===== src/rtl/cla_div_pkg.sv =====
// Shared constants and state encoding for the CLA-based sequential divider.
package cla_div_pkg;

    localparam int unsigned DIV_WIDTH = 8;
    localparam int unsigned DIV_CNT_W = $clog2(DIV_WIDTH + 1);

    typedef enum logic [1:0] {
        ST_IDLE = 2'd0,
        ST_RUN  = 2'd1,
        ST_DONE = 2'd2
    } div_state_e;

endpackage


===== src/rtl/cla8_sub_stage.sv =====
// Trial subtraction rem - divisor computed as rem + ~divisor + 1 on a
// carry-lookahead network; the final carry-out is the not-borrow flag.
module cla8_sub_stage #(
    parameter int WIDTH = 8
) (
    input  logic [WIDTH:0]   rem_in,
    input  logic [WIDTH-1:0] divisor,
    output logic [WIDTH-1:0] diff,
    output logic             no_borrow
);

    logic [WIDTH-1:0] b_inv_s;
    logic [WIDTH-1:0] g_s;
    logic [WIDTH-1:0] p_s;
    logic [WIDTH:0]   c_s;
    logic             term_s;
    logic             prod_s;

    assign b_inv_s = ~divisor;
    assign g_s     = rem_in[WIDTH-1:0] & b_inv_s;
    assign p_s     = rem_in[WIDTH-1:0] ^ b_inv_s;

    // Lookahead carries: c[i+1] = g[i] | p[i]g[i-1] | ... | p[i..0]cin, cin = 1
    always_comb begin
        c_s    = '0;
        term_s = 1'b0;
        prod_s = 1'b0;
        c_s[0] = 1'b1;
        for (int i = 0; i < WIDTH; i++) begin
            term_s = g_s[i];
            prod_s = p_s[i];
            for (int j = i - 1; j >= 0; j--) begin
                term_s = term_s | (prod_s & g_s[j]);
                prod_s = prod_s & p_s[j];
            end
            c_s[i+1] = term_s | prod_s;
        end
    end

    assign diff = p_s ^ c_s[WIDTH-1:0];
    // A set top bit means the shifted remainder already exceeds any divisor.
    assign no_borrow = c_s[WIDTH] | rem_in[WIDTH];

endmodule


===== src/rtl/cla8_seq_divider.sv =====
// Multi-cycle restoring divider, one CLA trial subtraction per clock.
// Optional two's-complement operation is enabled by defining CLA_DIV_SIGNED_EN.
module cla8_seq_divider
    import cla_div_pkg::*;
#(
    parameter int WIDTH = DIV_WIDTH
) (
    input  logic             clk,
    input  logic             rst_n,
    input  logic             start,
    input  logic [WIDTH-1:0] dividend,
    input  logic [WIDTH-1:0] divisor,
    output logic             busy,
    output logic             done,
    output logic [WIDTH-1:0] quotient,
    output logic [WIDTH-1:0] remainder,
    output logic             div_by_zero
);

    localparam int CW = $clog2(WIDTH + 1);
    localparam logic [CW-1:0] LAST_CNT = CW'(WIDTH - 1);

    div_state_e       state_r;
    div_state_e       state_nx_s;
    logic             busy_r;
    logic             done_r;
    logic [WIDTH-1:0] dividend_sr_r;
    logic [WIDTH-1:0] divisor_r;
    logic [WIDTH-1:0] rem_r;
    logic [WIDTH-1:0] quot_sr_r;
    logic [CW-1:0]    count_r;
    logic [WIDTH-1:0] quotient_r;
    logic [WIDTH-1:0] remainder_r;
    logic             dbz_r;

    logic [WIDTH:0]   rem_shift_s;
    logic [WIDTH-1:0] diff_s;
    logic             no_borrow_s;
    logic [WIDTH-1:0] rem_next_s;
    logic [WIDTH-1:0] quot_next_s;
    logic [WIDTH-1:0] a_mag_s;
    logic [WIDTH-1:0] b_mag_s;
    logic [WIDTH-1:0] quot_res_s;
    logic [WIDTH-1:0] rem_res_s;

    assign rem_shift_s = {rem_r, dividend_sr_r[WIDTH-1]};

    cla8_sub_stage #(.WIDTH(WIDTH)) u_sub (
        .rem_in    (rem_shift_s),
        .divisor   (divisor_r),
        .diff      (diff_s),
        .no_borrow (no_borrow_s)
    );

    assign rem_next_s  = no_borrow_s ? diff_s : rem_shift_s[WIDTH-1:0];
    assign quot_next_s = {quot_sr_r[WIDTH-2:0], no_borrow_s};

`ifdef CLA_DIV_SIGNED_EN
    logic neg_q_r;
    logic neg_r_r;

    assign a_mag_s    = dividend[WIDTH-1] ? (~dividend + WIDTH'(1)) : dividend;
    assign b_mag_s    = divisor[WIDTH-1]  ? (~divisor  + WIDTH'(1)) : divisor;
    // -2^(W-1) / -1 yields magnitude 2^(W-1), which already reads as 0x80 unnegated.
    assign quot_res_s = neg_q_r ? (~quot_next_s + WIDTH'(1)) : quot_next_s;
    assign rem_res_s  = neg_r_r ? (~rem_next_s + WIDTH'(1)) : rem_next_s;

    // Operand sign flags captured with the magnitudes on the accept edge
    always_ff @(posedge clk or negedge rst_n) begin
        if (!rst_n) begin
            neg_q_r <= 1'b0;
            neg_r_r <= 1'b0;
        end else if ((state_r == ST_IDLE) && start && (divisor != '0)) begin
            neg_q_r <= dividend[WIDTH-1] ^ divisor[WIDTH-1];
            neg_r_r <= dividend[WIDTH-1];
        end else begin
            neg_q_r <= neg_q_r;
            neg_r_r <= neg_r_r;
        end
    end
`else
    assign a_mag_s    = dividend;
    assign b_mag_s    = divisor;
    assign quot_res_s = quot_next_s;
    assign rem_res_s  = rem_next_s;
`endif

    // Next-state decode
    always_comb begin
        state_nx_s = state_r;
        case (state_r)
            ST_IDLE: begin
                if (start) begin
                    if (divisor == '0) begin
                        state_nx_s = ST_DONE;
                    end else begin
                        state_nx_s = ST_RUN;
                    end
                end else begin
                    state_nx_s = ST_IDLE;
                end
            end
            ST_RUN: begin
                if (count_r == LAST_CNT) begin
                    state_nx_s = ST_DONE;
                end else begin
                    state_nx_s = ST_RUN;
                end
            end
            ST_DONE: state_nx_s = ST_IDLE;
            default: state_nx_s = ST_IDLE;
        endcase
    end

    // State register with registered busy/done decode
    always_ff @(posedge clk or negedge rst_n) begin
        if (!rst_n) begin
            state_r <= ST_IDLE;
            busy_r  <= 1'b0;
            done_r  <= 1'b0;
        end else begin
            state_r <= state_nx_s;
            busy_r  <= (state_nx_s == ST_RUN);
            done_r  <= (state_nx_s == ST_DONE);
        end
    end

    // Shift/subtract datapath and result registers
    always_ff @(posedge clk or negedge rst_n) begin
        if (!rst_n) begin
            dividend_sr_r <= '0;
            divisor_r     <= '0;
            rem_r         <= '0;
            quot_sr_r     <= '0;
            count_r       <= '0;
            quotient_r    <= '0;
            remainder_r   <= '0;
            dbz_r         <= 1'b0;
        end else begin
            case (state_r)
                ST_IDLE: begin
                    if (start && (divisor == '0)) begin
                        quotient_r  <= '1;
                        remainder_r <= dividend;
                        dbz_r       <= 1'b1;
                    end else if (start) begin
                        dividend_sr_r <= a_mag_s;
                        divisor_r     <= b_mag_s;
                        rem_r         <= '0;
                        quot_sr_r     <= '0;
                        count_r       <= '0;
                        dbz_r         <= 1'b0;
                    end else begin
                        dbz_r <= dbz_r;
                    end
                end
                ST_RUN: begin
                    rem_r         <= rem_next_s;
                    dividend_sr_r <= {dividend_sr_r[WIDTH-2:0], 1'b0};
                    quot_sr_r     <= quot_next_s;
                    count_r       <= count_r + CW'(1);
                    if (count_r == LAST_CNT) begin
                        quotient_r  <= quot_res_s;
                        remainder_r <= rem_res_s;
                    end else begin
                        quotient_r  <= quotient_r;
                    end
                end
                default: begin
                    dbz_r <= dbz_r;
                end
            endcase
        end
    end

    assign busy        = busy_r;
    assign done        = done_r;
    assign quotient    = quotient_r;
    assign remainder   = remainder_r;
    assign div_by_zero = dbz_r;

endmodule


===== config.mk =====
export PLATFORM = asap7
export DESIGN_NAME = cla8_seq_divider
export DESIGN_NICKNAME = d
export VERILOG_FILES = /design/src/rtl/cla_div_pkg.sv /design/src/rtl/cla8_sub_stage.sv /design/src/rtl/cla8_seq_divider.sv
export SDC_FILE = /design/constraint.sdc
export NUM_CORES = 1
export LEC_CHECK = 0
export BUFFER_PORTS_ARGS = -buffer_cell BUFx4_ASAP7_75t_R
export CAP_MARGIN = 20
export CELL_PAD_IN_SITES_DETAIL_PLACEMENT = 0
export CELL_PAD_IN_SITES_GLOBAL_PLACEMENT = 2
export CORE_MARGIN = 1
export CORE_UTILIZATION = 40
export CORNER = TC
export CTS_BUF_LIST = BUFx8_ASAP7_75t_R BUFx16f_ASAP7_75t_R
export DETAILED_ROUTE_END_ITERATION = 8
export PLACE_DENSITY_LB_ADDON = 0.1
export SYNTH_ARGS = -nofsm -noshare
export SYNTH_HDL_FRONTEND = slang
export SYNTH_SLANG_ARGS = --single-unit

===== constraint.sdc =====
# times in ps, capacitances in fF
create_clock -name clk -period 370 [get_ports clk]
set_clock_uncertainty 15 [all_clocks]
set_input_delay 74 -clock clk [delete_from_list [all_inputs] [get_ports clk]]
set_output_delay 74 -clock clk [all_outputs]
set_load 1 [all_outputs]

==> results of run 1 <==
power breakdown:
group	switching, uW	internal (uW)	total, uW	leakage (uW)
logic	319	295	615	0.0238
clock network	59.8	58.8	119	0.00169
registers	70.2	284	354	0.00937
total	449	637	1090	0.0348
cell families after synthesis:
kind of cell,Yosys count
AO/OA/AOI/OAI,99
AND/OR/NAND/NOR,75
buffers and inverters,54
flip-flops,54
XOR/XNOR,7
adder cells (fa/ha/maj),3
other,1
final cells by class:
type	instances	area, um2
Tap cell	76	2.22
Fill cell	563	54.1
Clock buffer	6	1.05
Sequential cell	54	20.5
Tie cell	54	2.36
Inverter	35	1.57
Multi-Input combinational cell	184	19.9
Clock inverter	2	0.204
Timing Repair Buffer	49	5.00
how the worst max path moves through the flow:
stage | endpoint | slack [ps] | cells past startpoint
floorplan | remainder[0] | 30 | 9
global placement | remainder[5] | 21 | 8
detailed placement | remainder[5] | 18 | 8
CTS | remainder[3] | 24 | 8
global route | remainder[3] | 13 | 8
finish | remainder[3] | 24 | 8
placed cells by master, fill, tap and decap left out, drive strengths merged:
cell type / Yosys / layout
XOR2: 3 / 3
AOI211: 2 / 2
AO221: 4 / 4
BUF: 19 / 55
TIEHI: 1 / 54
OAI21: 21 / 21
AOI221: 1 / 1
AO32: 1 / 1
FA: 3 / 3
NOR2: 6 / 6
NAND2: 18 / 18
AOI22: 6 / 6
OA21: 6 / 6
AO21: 19 / 19
AND2: 7 / 7
OR5: 1 / 1
INV: 35 / 37
OR2: 7 / 7
OA211: 10 / 10
AOI21: 22 / 22
OR4: 1 / 1
OR3: 15 / 15
AO22: 2 / 2
DFFASRHQN: 54 / 54
XNOR2: 4 / 4
AND3: 20 / 20
OA22: 3 / 3
OAI22: 2 / 2
flip-flops by register name, indices dropped and copies added (netlist names):
name	count
dividend_sr_r	8
divisor_r	8
quotient	8
rem_r	8
remainder	8
quot_sr_r	7
count_r	4
div_by_zero	1
done	1
state_r	1
layer usage:
metal,vias up,global-route usage (%),share of wire (%)
M7,-,0,0
M6,0,0,0
M5,0,2.22,3.7
M4,29,1.83,5.9
M3,118,13.9,50
M2,1681,15.6,41
M1,1117,-,-
worst register-to-register path, stage by stage (launching register included):
cell and delay [ps]:
DFFASRHQNx1 79, AND2x2 36, FAx1 20, INVx1 19, FAx1 31, FAx1 55
NAND2x1 19, OA211x2 32, OA22x2 24
through the flow:
step | power, uW | worst slack (ps) | utilization (%)
2_1_floorplan | 897 | 30.3 | -
3_3_place_gp | 977 | 21.5 | 48.2
3_5_place_dp | 980 | 18.3 | 48.2
4_1_cts | 1100 | 23.8 | 49.4
5_1_grt | 1140 | 13.2 | 49.4
6_report | 1090 | 23.6 | 49.4
==> results.md, run 1 <==
* Sink Count at 54
* DRT M2 WL at 333 um
* Part of the Yosys area used for sequential elements at between 40% and 50%
* CP Cell Sequence: AND2x2, FAx1, INVx1, FAx1, FAx1, NAND2x1, OA211x2, OA22x2
* Overflow after GRT at 0
* Total track usage at 6.84%
* Slew margin rel. at 58.4%
* Layout overhead on the synthesized area at 20.6%
* Synth top cells by count: DFFASRHQNx1 (54), INVx1 (32), AOI21x1 (22), OAI21x1 (21), AND3x1 (20)
* WL M3 at 408 um
* Post-synthesis compound-gate area fraction at 26.4%
* Core Area at 107 um2
* Yosys warns at 1
* Final Critical Period at 346 ps
* Wire length on M4 at 48 um
* # nets final at 405
* Post-DRT Antenna Nets at 0
* First-pass GRT wire length at 1340 um
* Main area contributors after synthesis: DFFASRHQNx1 (47%), AOI21x1 (5.9%), OAI21x1 (5.6%)
* Later-pin clock latency in the skew report at 51 ps
* Vias in the first global route at 2772
* P_leak at 0.0348 uW
* Pwr Density at 20600 nW/um2
* Hold buffer count at CTS at 0
* Drt first pass iters at 4
* Xor/xnor share of the synthesized area at under 10%
* Worst setup EP type: flip-flop
* CP dominant cell by count: FAx1
* Nature of the critical path startpoint: flip-flop
* Via count at 2945
* Largest net degree at the start of global routing at 55
* Final Max Slew Viols at 0
* R2R Setup Slk at 24 ps
* PortBufs at 37
* Reg-to-Reg Start: dividend_sr_r[7]
* CTS resizes at 0
* Cell count after synthesis at 293
* Cell Area, Placed at 51.6 um2
* CP arrival at 366 ps
* Data required, critical path at 389 ps
* Drt wl/cell at roughly 1.8 um
* Worst-Margin Slew at approximately 130 ps
* Post-synth cell types at 33
* Fin area at roughly 53 um2
* Die Area at approximately 160 um2
* Post-Syn Area at 43.8 um2
* Cell family with most CP delay: adder cells
* Hold WS at 28.8 ps
* Hold Crit Class: primary input to asynchronous set/reset pin
* Io pins at 38
* Placer Congestion at 0.504
* Final setup vio count at 0
* Ant diodes at 0
* #FFs+latches synth at 54
* CTS tree: built
* Reg clk slew, reported paths at roughly 21 ps
* Final hold viol count at 0
* Longest Clk Path Bufs at 2
* Setup crit start: dividend_sr_r[7]
* Max Cap Violations at 0
* Critical-path cell with the highest stage delay: DFFASRHQNx1
* WL final at 820 um
* Top-count cell post-synth: DFFASRHQNx1
* IR drop worst, VDD at 9.43 mV
* Simple-gate share of the synthesized area at approximately 15%
* DRT iter0 DRCs at 87
* R2R cell count at 8
* Critical Path Fanout Max at 5
* Status: finished, final reports clean
* Total CTS buffers at 5
* Adder-Cell Fraction of Synth Area at 1.40%
* Dpl cells at ~450
* Die width at 12.5 um
* Synth top area share at 46.7%
* # rows at 38
* Drt via density at 6.40
* Die height at 12.5 um
* Share of cells above drive strength 1 at 25.8%
* Cell Count, Final, Fillers Out at between 400 and 500
* Initial Util at 41.0%
* Fraction of the cycle the final worst path needs at between 90 and 100%
* Synth Flop Type: DFFASRHQNx1
* CTS root buffer: BUFx8
* RSZ-0062 raised after global routing: false
* Largest area contributor in the netlist: DFFASRHQNx1
* R2r endpoint: remainder[3]
* Setup bufs post-CTS at 0
* Sum Neg Setup Slack at 0 ps
* Worst path bufs/invs at 1
* Syn avg cell area at 0.149 um2
* Setup CP Type: flip-flop to flip-flop
* Largest family of logic cells by synthesized area: compound AO/OA/AOI/OAI gates
* Maximum clock frequency at a little under 3 GHz
* Crit-path max cell delay at 79 ps
* Detailed-route DRC error count at 0
* Dpl hpwl at approximately 600 um
* H-tree depth at 2
* Async set or reset register ratio after synthesis at 100%
Note: power is estimated with default switching activity, not from simulation.
==> run 2: changes to the inputs <==
--- a/config.mk
+++ b/config.mk
@@ -14,6 +14,7 @@
 export CORNER = TC
 export CTS_BUF_LIST = BUFx8_ASAP7_75t_R BUFx16f_ASAP7_75t_R
 export DETAILED_ROUTE_END_ITERATION = 8
+export GPL_TIMING_DRIVEN = 0
 export PLACE_DENSITY_LB_ADDON = 0.1
 export SYNTH_ARGS = -nofsm -noshare
 export SYNTH_HDL_FRONTEND = slang
==> run 2 against run 1 <==
Effect of this change: sequential power about the same; register-to-register slack worse by 13 ps; combinational power increased by 6.5%; worst hold slack worse by 3.0 ps; non-clock buffer count grew 7; clock power about the same; first-iteration DRC count decreased by 17%; fmax decreased by 3.6%; power grew 3.7%.
==> results.md, run 2 (same netlist as run 1, synthesis figures left out) <==
* Later-pin clock latency in the skew report at 51 ps (about the same)
* WL final at 864 um (+5.4%)
* Via count at 2953 (+0.27%)
* Die width at 12.5 um (unchanged)
* Critical-path cell with the highest stage delay: DFFASRHQNx1
* CTS root buffer: BUFx8
* Share of cells above drive strength 1 at 27.1% (+1.3 points)
* Initial Util at 41.0% (unchanged)
* Setup crit start: rem_r[3]
* Drt wl/cell at 1.85 um (+3.8%)
* R2r endpoint: remainder[0]
* Final Core Density at 50.1% (+0.70 points)
* Final hold viol count at 0 (unchanged)
* Final Max Slew Viols at 0 (unchanged)
* First-pass GRT wire length at 1390 um (+4.2%)
* Placer Congestion at 0.545 (+8.1%)
* Data required, critical path at 386 ps (-4 ps)
* Total CTS buffers at 5 (unchanged)
* Final setup vio count at 0 (unchanged)
* Nature of the critical path startpoint: flip-flop
* PortBufs at 37 (unchanged)
* Setup WS post-layout at 10.5 ps (-13.1 ps)
* Slew margin rel. at 57.3% (-1.1 points)
* Die height at 12.5 um (unchanged)
* RSZ-0062 raised after global routing: false
* Place WS at -11.6 ps (-29.9 ps)
* Fill count at 615 (+9.2%)
* CTS tree: built
* P_leak at 0.0354 uW (+1.5%)
* Setup CP Type: flip-flop to flip-flop
* R2R cell count at 9 (+1)
* Post-DRT Antenna Nets at 0 (unchanged)
* Hold buffer count at CTS at 0 (unchanged)
* R2R Setup Slk at 10 ps (-13 ps)
* Io pins at 38 (unchanged)
* Ant diodes at 0 (unchanged)
* Setup bufs post-CTS at 0 (unchanged)
* CP Cell Sequence: XOR2x2, AO21x1, AOI211x1, OA211x2, BUFx6f, BUFx12f, AND3x1, OAI21x1, AOI22x1
* Die Area at 155 um2 (unchanged)
* Fraction of the cycle the final worst path needs at 97.2% (+3.5 points)
* Cell Count, Final, Fillers Out at 467 (+1.5%)
* Worst setup EP type: flip-flop
* Final Critical Period at 360 ps (+13.1 ps)
* # rows at 38 (unchanged)
* Drt via density at 6.32 (-1.2%)
* Hold WS at 25.7 ps (-3.05 ps)
* Drt first pass iters at 2 (-2)
* CP arrival at 375 ps (+9 ps)
* Max Cap Violations at 0 (unchanged)
* H-tree depth at 2 (unchanged)
* Dpl hpwl at 666 um (+9.6%)
* Maximum clock frequency at 2.78 GHz (-3.6%)
* Status: finished, final reports clean
* # nets final at 412 (+1.7%)
* DRT iter0 DRCs at 72 (-17%)
* Largest net degree at the start of global routing at 55 (unchanged)
* CTS resizes at 0 (unchanged)
* Reg-to-Reg Start: rem_r[3]
* CP endpoint: remainder[0]
* Layout overhead on the synthesized area at 22.3%
* Longest Clk Path Bufs at 2 (unchanged)
* Pwr Density at 21000 nW/um2 (+2.2%)
* Total track usage at 7.17% (+0.33 points)
* Worst-Margin Slew at 137 ps (+3.50 ps)
* Register area at 20.5 um2 (unchanged)
* Crit-path max cell delay at 75 ps (-4 ps)
* Core Area at 107 um2 (unchanged)
* Hold Crit Class: primary input to asynchronous set/reset pin
* Area taken by multi-input logic gates at 19.9 um2 (unchanged)
* Dpl cells at 459 (+1.5%)
* IR drop worst, VDD at 5.90 mV (-37%)
* Sink Count at 54 (unchanged)
* Overflow after GRT at 0 (unchanged)
* Reg clk slew, reported paths at 21 ps (about the same)
* Commonest non-fill, non-tap cells in the layout: DFFASRHQNx1 (54), TIEHIx1 (54), BUFx4 (37)
* Critical Path Fanout Max at 10 (+5)
* Detailed-route DRC error count at 0 (unchanged)
* Vias in the first global route at 2755 (-0.61%)
==> run 2: cell count changes in the layout (fill, tap and decap cells not counted), sizes merged <==
cell,delta
BUF,+7
CKINVDC,+1
INV,-1
==> run 2: power breakdown <==
part,internal (uW),switching (uW),total [uW]
Combinational,324,331,655
Clock,58.5,59.2,118
Sequential,284,71.1,355
==> run 2: per-layer routing <==
metal  wire length [um]  track usage, %
M2                  347            16.9
M3                  436            14.3
M4                   53            1.81
M5                   26            2.11
M6                    0               0
M7                    0               0
==> run 2: worst max-delay path: cells and delay by family (launching register included) <==
family	cells	cell delay [ps]
AO/OA/AOI/OAI	5	140
XOR/XNOR	1	39
buffers and inverters	2	41
flip-flops	1	75
AND/OR/NAND/NOR	1	27
==> run 2: stage by stage <==
step	setup TNS, ps	power, uW	instance area [um2]
floorplan	0	897	46.1
global placement	-97.7	1020	52.1
detailed placement	-94.9	1020	52.1
CTS	0	1140	53.6
global route	0	1180	53.6
finish	0	1130	53.6
==> run 2: how the worst min path moves through the flow <==
stage	from	to	slack (ps)	cells past startpoint
floorplan	rst_n	count_r[0]	38	0
global placement	dividend_sr_r[3]	dividend_sr_r[4]	41	1
detailed placement	dividend_sr_r[5]	dividend_sr_r[6]	41	1
CTS	rst_n	dividend_sr_r[2]	32	1
global route	rst_n	dividend_sr_r[0]	29	1
finish	rst_n	dividend_sr_r[0]	26	1
==> run 2: cell type report <==
| class | count | share of cell area (%) |
|---|---|---|
| flip-flops and latches | 54 | 38.2 |
| repair buffers | 37 | 7.05 |
| tie cells | 54 | 4.41 |
| clock buffers | 6 | 1.96 |
| multi-input cells | 184 | 37.2 |
| inverters | 35 | 2.94 |
| clock inverters | 2 | 0.735 |
| plain buffers | 19 | 3.32 |
| well taps | 76 | 4.14 |
==> run 3: changes to the inputs <==
--- a/config.mk
+++ b/config.mk
@@ -5,6 +5,7 @@
 export SDC_FILE = /design/constraint.sdc
 export NUM_CORES = 1
 export LEC_CHECK = 0
+export ABC_AREA = 1
 export BUFFER_PORTS_ARGS = -buffer_cell BUFx4_ASAP7_75t_R
 export CAP_MARGIN = 20
 export CELL_PAD_IN_SITES_DETAIL_PLACEMENT = 0
==> run 3 against run 2 <==
Effect of this change: power up 5.7%; sequential cell count unchanged; count of clock-buffer cells in the layout fell by 1; clock power is essentially flat; utilization decreased by 0.075 points; design area is 4.6% higher; worst hold slack got worse by 2.8 ps; non-clock buffer count decreased by 6; wire length shrank 0.46%; global-route usage fell by 0.38 points; die area is 4.1% higher; via count is 2.5% higher.
==> results.md, run 3 <==
* Status: finished, final reports clean
* Drt via density at 5.87 (-7.2%)
* CP arrival at 378 ps (+2 ps)
* Synth top area share at 44.6% (-2.2 points)
* Nature of the critical path startpoint: flip-flop
* Total CTS buffers at 5 (unchanged)
* Post-Syn Area at 45.9 um2 (+4.9%)
* Hold Crit Class: primary input to asynchronous set/reset pin
* Worst setup EP type: flip-flop
* Commonest non-fill, non-tap cells in the layout: INVx1 (65), DFFASRHQNx1 (54), TIEHIx1 (54)
* Main area contributors after synthesis: DFFASRHQNx1 (45%), NOR2x1 (8.4%), OAI21x1 (8.1%)
* WL final at 860 um (-0.46%)
* Yosys warns at 1 (unchanged)
* Data required, critical path at 388 ps (+2 ps)
* Post-synth cell types at 30 (-9.1%)
* Worst path bufs/invs at 2 (unchanged)
* Sink Count at 54 (unchanged)
* IR drop worst, VDD at 6.99 mV (+19%)
* Die Area at 162 um2 (+4.1%)
* Hold WS at 23.0 ps (-2.79 ps)
* Fill count at 621 (+0.98%)
* Async set or reset register ratio after synthesis at 100% (unchanged)
* P_leak at 0.0359 uW (+1.7%)
* Final setup vio count at 0 (unchanged)
* Die width at 12.7 um (+2.0%)
* Largest area contributor in the netlist: DFFASRHQNx1
* Syn avg cell area at 0.136 um2 (-8.8%)
* Layout overhead on the synthesized area at 21.9%
* Final hold viol count at 0 (unchanged)
* Max Cap Violations at 0 (unchanged)
* CTS tree: built
* Placer Congestion at 0.523 (-4.1%)
* Via count at 3028 (+2.5%)
* # nets final at 459 (+11%)
* R2R Setup Slk at 10 ps (about the same)
* Final Critical Period at 360 ps (+0.390 ps)
* Top-count cell post-synth: INVx1
* Maximum clock frequency at 2.78 GHz (-0.11%)
* Final Max Slew Viols at 0 (unchanged)
* Fraction of the cycle the final worst path needs at 97.3% (+0.11 points)
* Drt first pass iters at 2 (unchanged)
* CP dominant cell by count: FAx1
* Share of cells above drive strength 1 at 22.1% (-5.0 points)
* H-tree depth at 2 (unchanged)
* Ant diodes at 0 (unchanged)
* Vias in the first global route at 2869 (+4.1%)
* Cell count after synthesis at 337 (+15%)
* Synth top cells by count: INVx1 (65), DFFASRHQNx1 (54), NOR2x1 (44), OAI21x1 (32), AO21x1 (21)
* Overflow after GRT at 0 (unchanged)
* Register area at 20.5 um2 (unchanged)
* CTS root buffer: BUFx8
* Core Area at 112 um2 (+4.8%)
* Slew margin rel. at 56.4% (-0.85 points)
* Post-DRT Antenna Nets at 0 (unchanged)
* Area taken by multi-input logic gates at 21.4 um2 (+7.6%)
* Pwr Density at 21300 nW/um2 (+1.1%)
* CP Cell Sequence: NAND2x1, INVx1, FAx1, INVx1, FAx1, FAx1, AOI21x1, OAI21x1, AOI21x1
* Initial Util at 41.0% (+0.054 points)
* Reg clk slew, reported paths at 21 ps (about the same)
* Synth Flop Type: DFFASRHQNx1
* Cell family with most CP delay: adder cells
* #FFs+latches synth at 54 (unchanged)
* Critical Path Fanout Max at 4 (-6)
* Fin area at 56.0 um2 (+4.6%)
* Io pins at 38 (unchanged)
* First-pass GRT wire length at 1420 um (+1.7%)
* Die height at 12.7 um (+2.0%)
* Cell Area, Placed at 54.3 um2 (+4.2%)
* PortBufs at 37 (unchanged)
* Largest net degree at the start of global routing at 55 (unchanged)
* Setup CP Type: flip-flop to flip-flop
* Critical-path cell with the highest stage delay: DFFASRHQNx1
* Later-pin clock latency in the skew report at 52 ps (about the same)
* DRT iter0 DRCs at 89 (+24%)
* Part of the Yosys area used for sequential elements at 44.6% (-2.2 points)
* CTS resizes at 0 (unchanged)
* # rows at 39 (+2.6%)
* Drt wl/cell at 1.67 um (-9.9%)
* Longest Clk Path Bufs at 2 (unchanged)
* Dpl hpwl at 662 um (-0.66%)
* RSZ-0062 raised after global routing: true
* Worst-Margin Slew at 139 ps (+2.73 ps)
* Total track usage at 6.79% (-0.38 points)
* Detailed-route DRC error count at 0 (unchanged)
* Crit-path max cell delay at 79 ps (+4 ps)
* Commonest non-fill, non-tap cell in the layout: INVx1
[run 3: changes by cell type in the layout (fill, tap and decap cells not counted), sizes merged, moves of 7 or more]
| cell | delta |
|---|---|
| NOR2 | +38 |
| OAI21 | +11 |
| AND3 | -13 |
| OR2 | -7 |
| OR3 | -12 |
| INV | +36 |
| AND2 | +11 |
| OA211 | -10 |
| BUF | -7 |
[run 3: path summary, 6_finish.rpt]
check,depth (start not counted),endpoint,from
max reg2reg,9,remainder[3],dividend_sr_r[7]
min in group clk,2,divisor_r[6],divisor[6]
min,1,dividend_sr_r[1],rst_n
max,9,remainder[3],dividend_sr_r[7]
max in group asynchronous,1,quotient[0],rst_n
min reg2reg,1,dividend_sr_r[1],dividend_sr_r[1]
[run 3: cell families (layout without fill, tap and decap cells)]
| family | Yosys count | count (layout) | share of synthesized area [%] |
|---|---|---|---|
| AOI/OAI and AO/OA | 88 | 88 | 21.3 |
| xor gates and xnor gates | 9 | 9 | 3.21 |
| adders and majority gates | 3 | 3 | 1.33 |
| buffers and inverters | 80 | 128 | 8.66 |
| DFF | 54 | 54 | 44.6 |
| other | 1 | 54 | 0.0952 |
| and+or+nand+nor | 102 | 102 | 20.9 |
[run 3: layout make-up]
cell class | instances | share of cell area, %
plain buffers | 10 | 1.48
clock buffers | 5 | 1.56
clock inverters | 3 | 1.02
inverters | 70 | 5.62
multi-input cells | 202 | 38.3
flip-flops and latches | 54 | 36.5
well taps | 78 | 4.06
tie cells | 54 | 4.22
repair buffers | 40 | 7.21
[run 3: worst register-to-register path: stages (launching register included)]
cell and delay, ps:
DFFASRHQNx1 79, NAND2x1 26, INVx1 15, FAx1 22
INVx1 21, FAx1 38, FAx1 67, AOI21x1 22
OAI21x1 19, AOI21x1 17
[run 3: stage by stage]
step | power [uW] | cells | TNS [ps] | setup WS [ps] | util (%)
6_report | 1190 | 516 | 0 | 10.1 | 50.0
5_1_grt | 1250 | 516 | -2.88 | -2.88 | 50.0
4_1_cts | 1200 | 513 | 0 | 3.43 | 49.8
3_5_place_dp | 1080 | 505 | -0.424 | -0.424 | 48.5
3_3_place_gp | 1070 | 505 | -7.47 | -2.15 | 48.5
2_1_floorplan | 955 | 390 | 0 | 38.3 | -
[run 3: metal layers]
layer / global-route usage, % / wire (um) / vias to the layer above
M1: - / - / 1200
M2: 16.6 / 359 / 1667
M3: 13.1 / 412 / 133
M4: 1.93 / 62 / 28
M5: 1.82 / 25 / 0
M6: 0 / 0 / 0
M7: 0 / 0 / -
[run 3: power breakdown]
part	internal [uW]	total [uW]	leakage [uW]	switching, uW
logic	318	717	0.0251	400
registers	278	354	0.00914	76.7
clock network	52.8	120	0.00165	66.9
[run 3: timing repair]
action / CTS / global route
setup buffers: 0 / 3
hold buffers: 0 / 0
endpoints found under the setup margin: 0 / 3
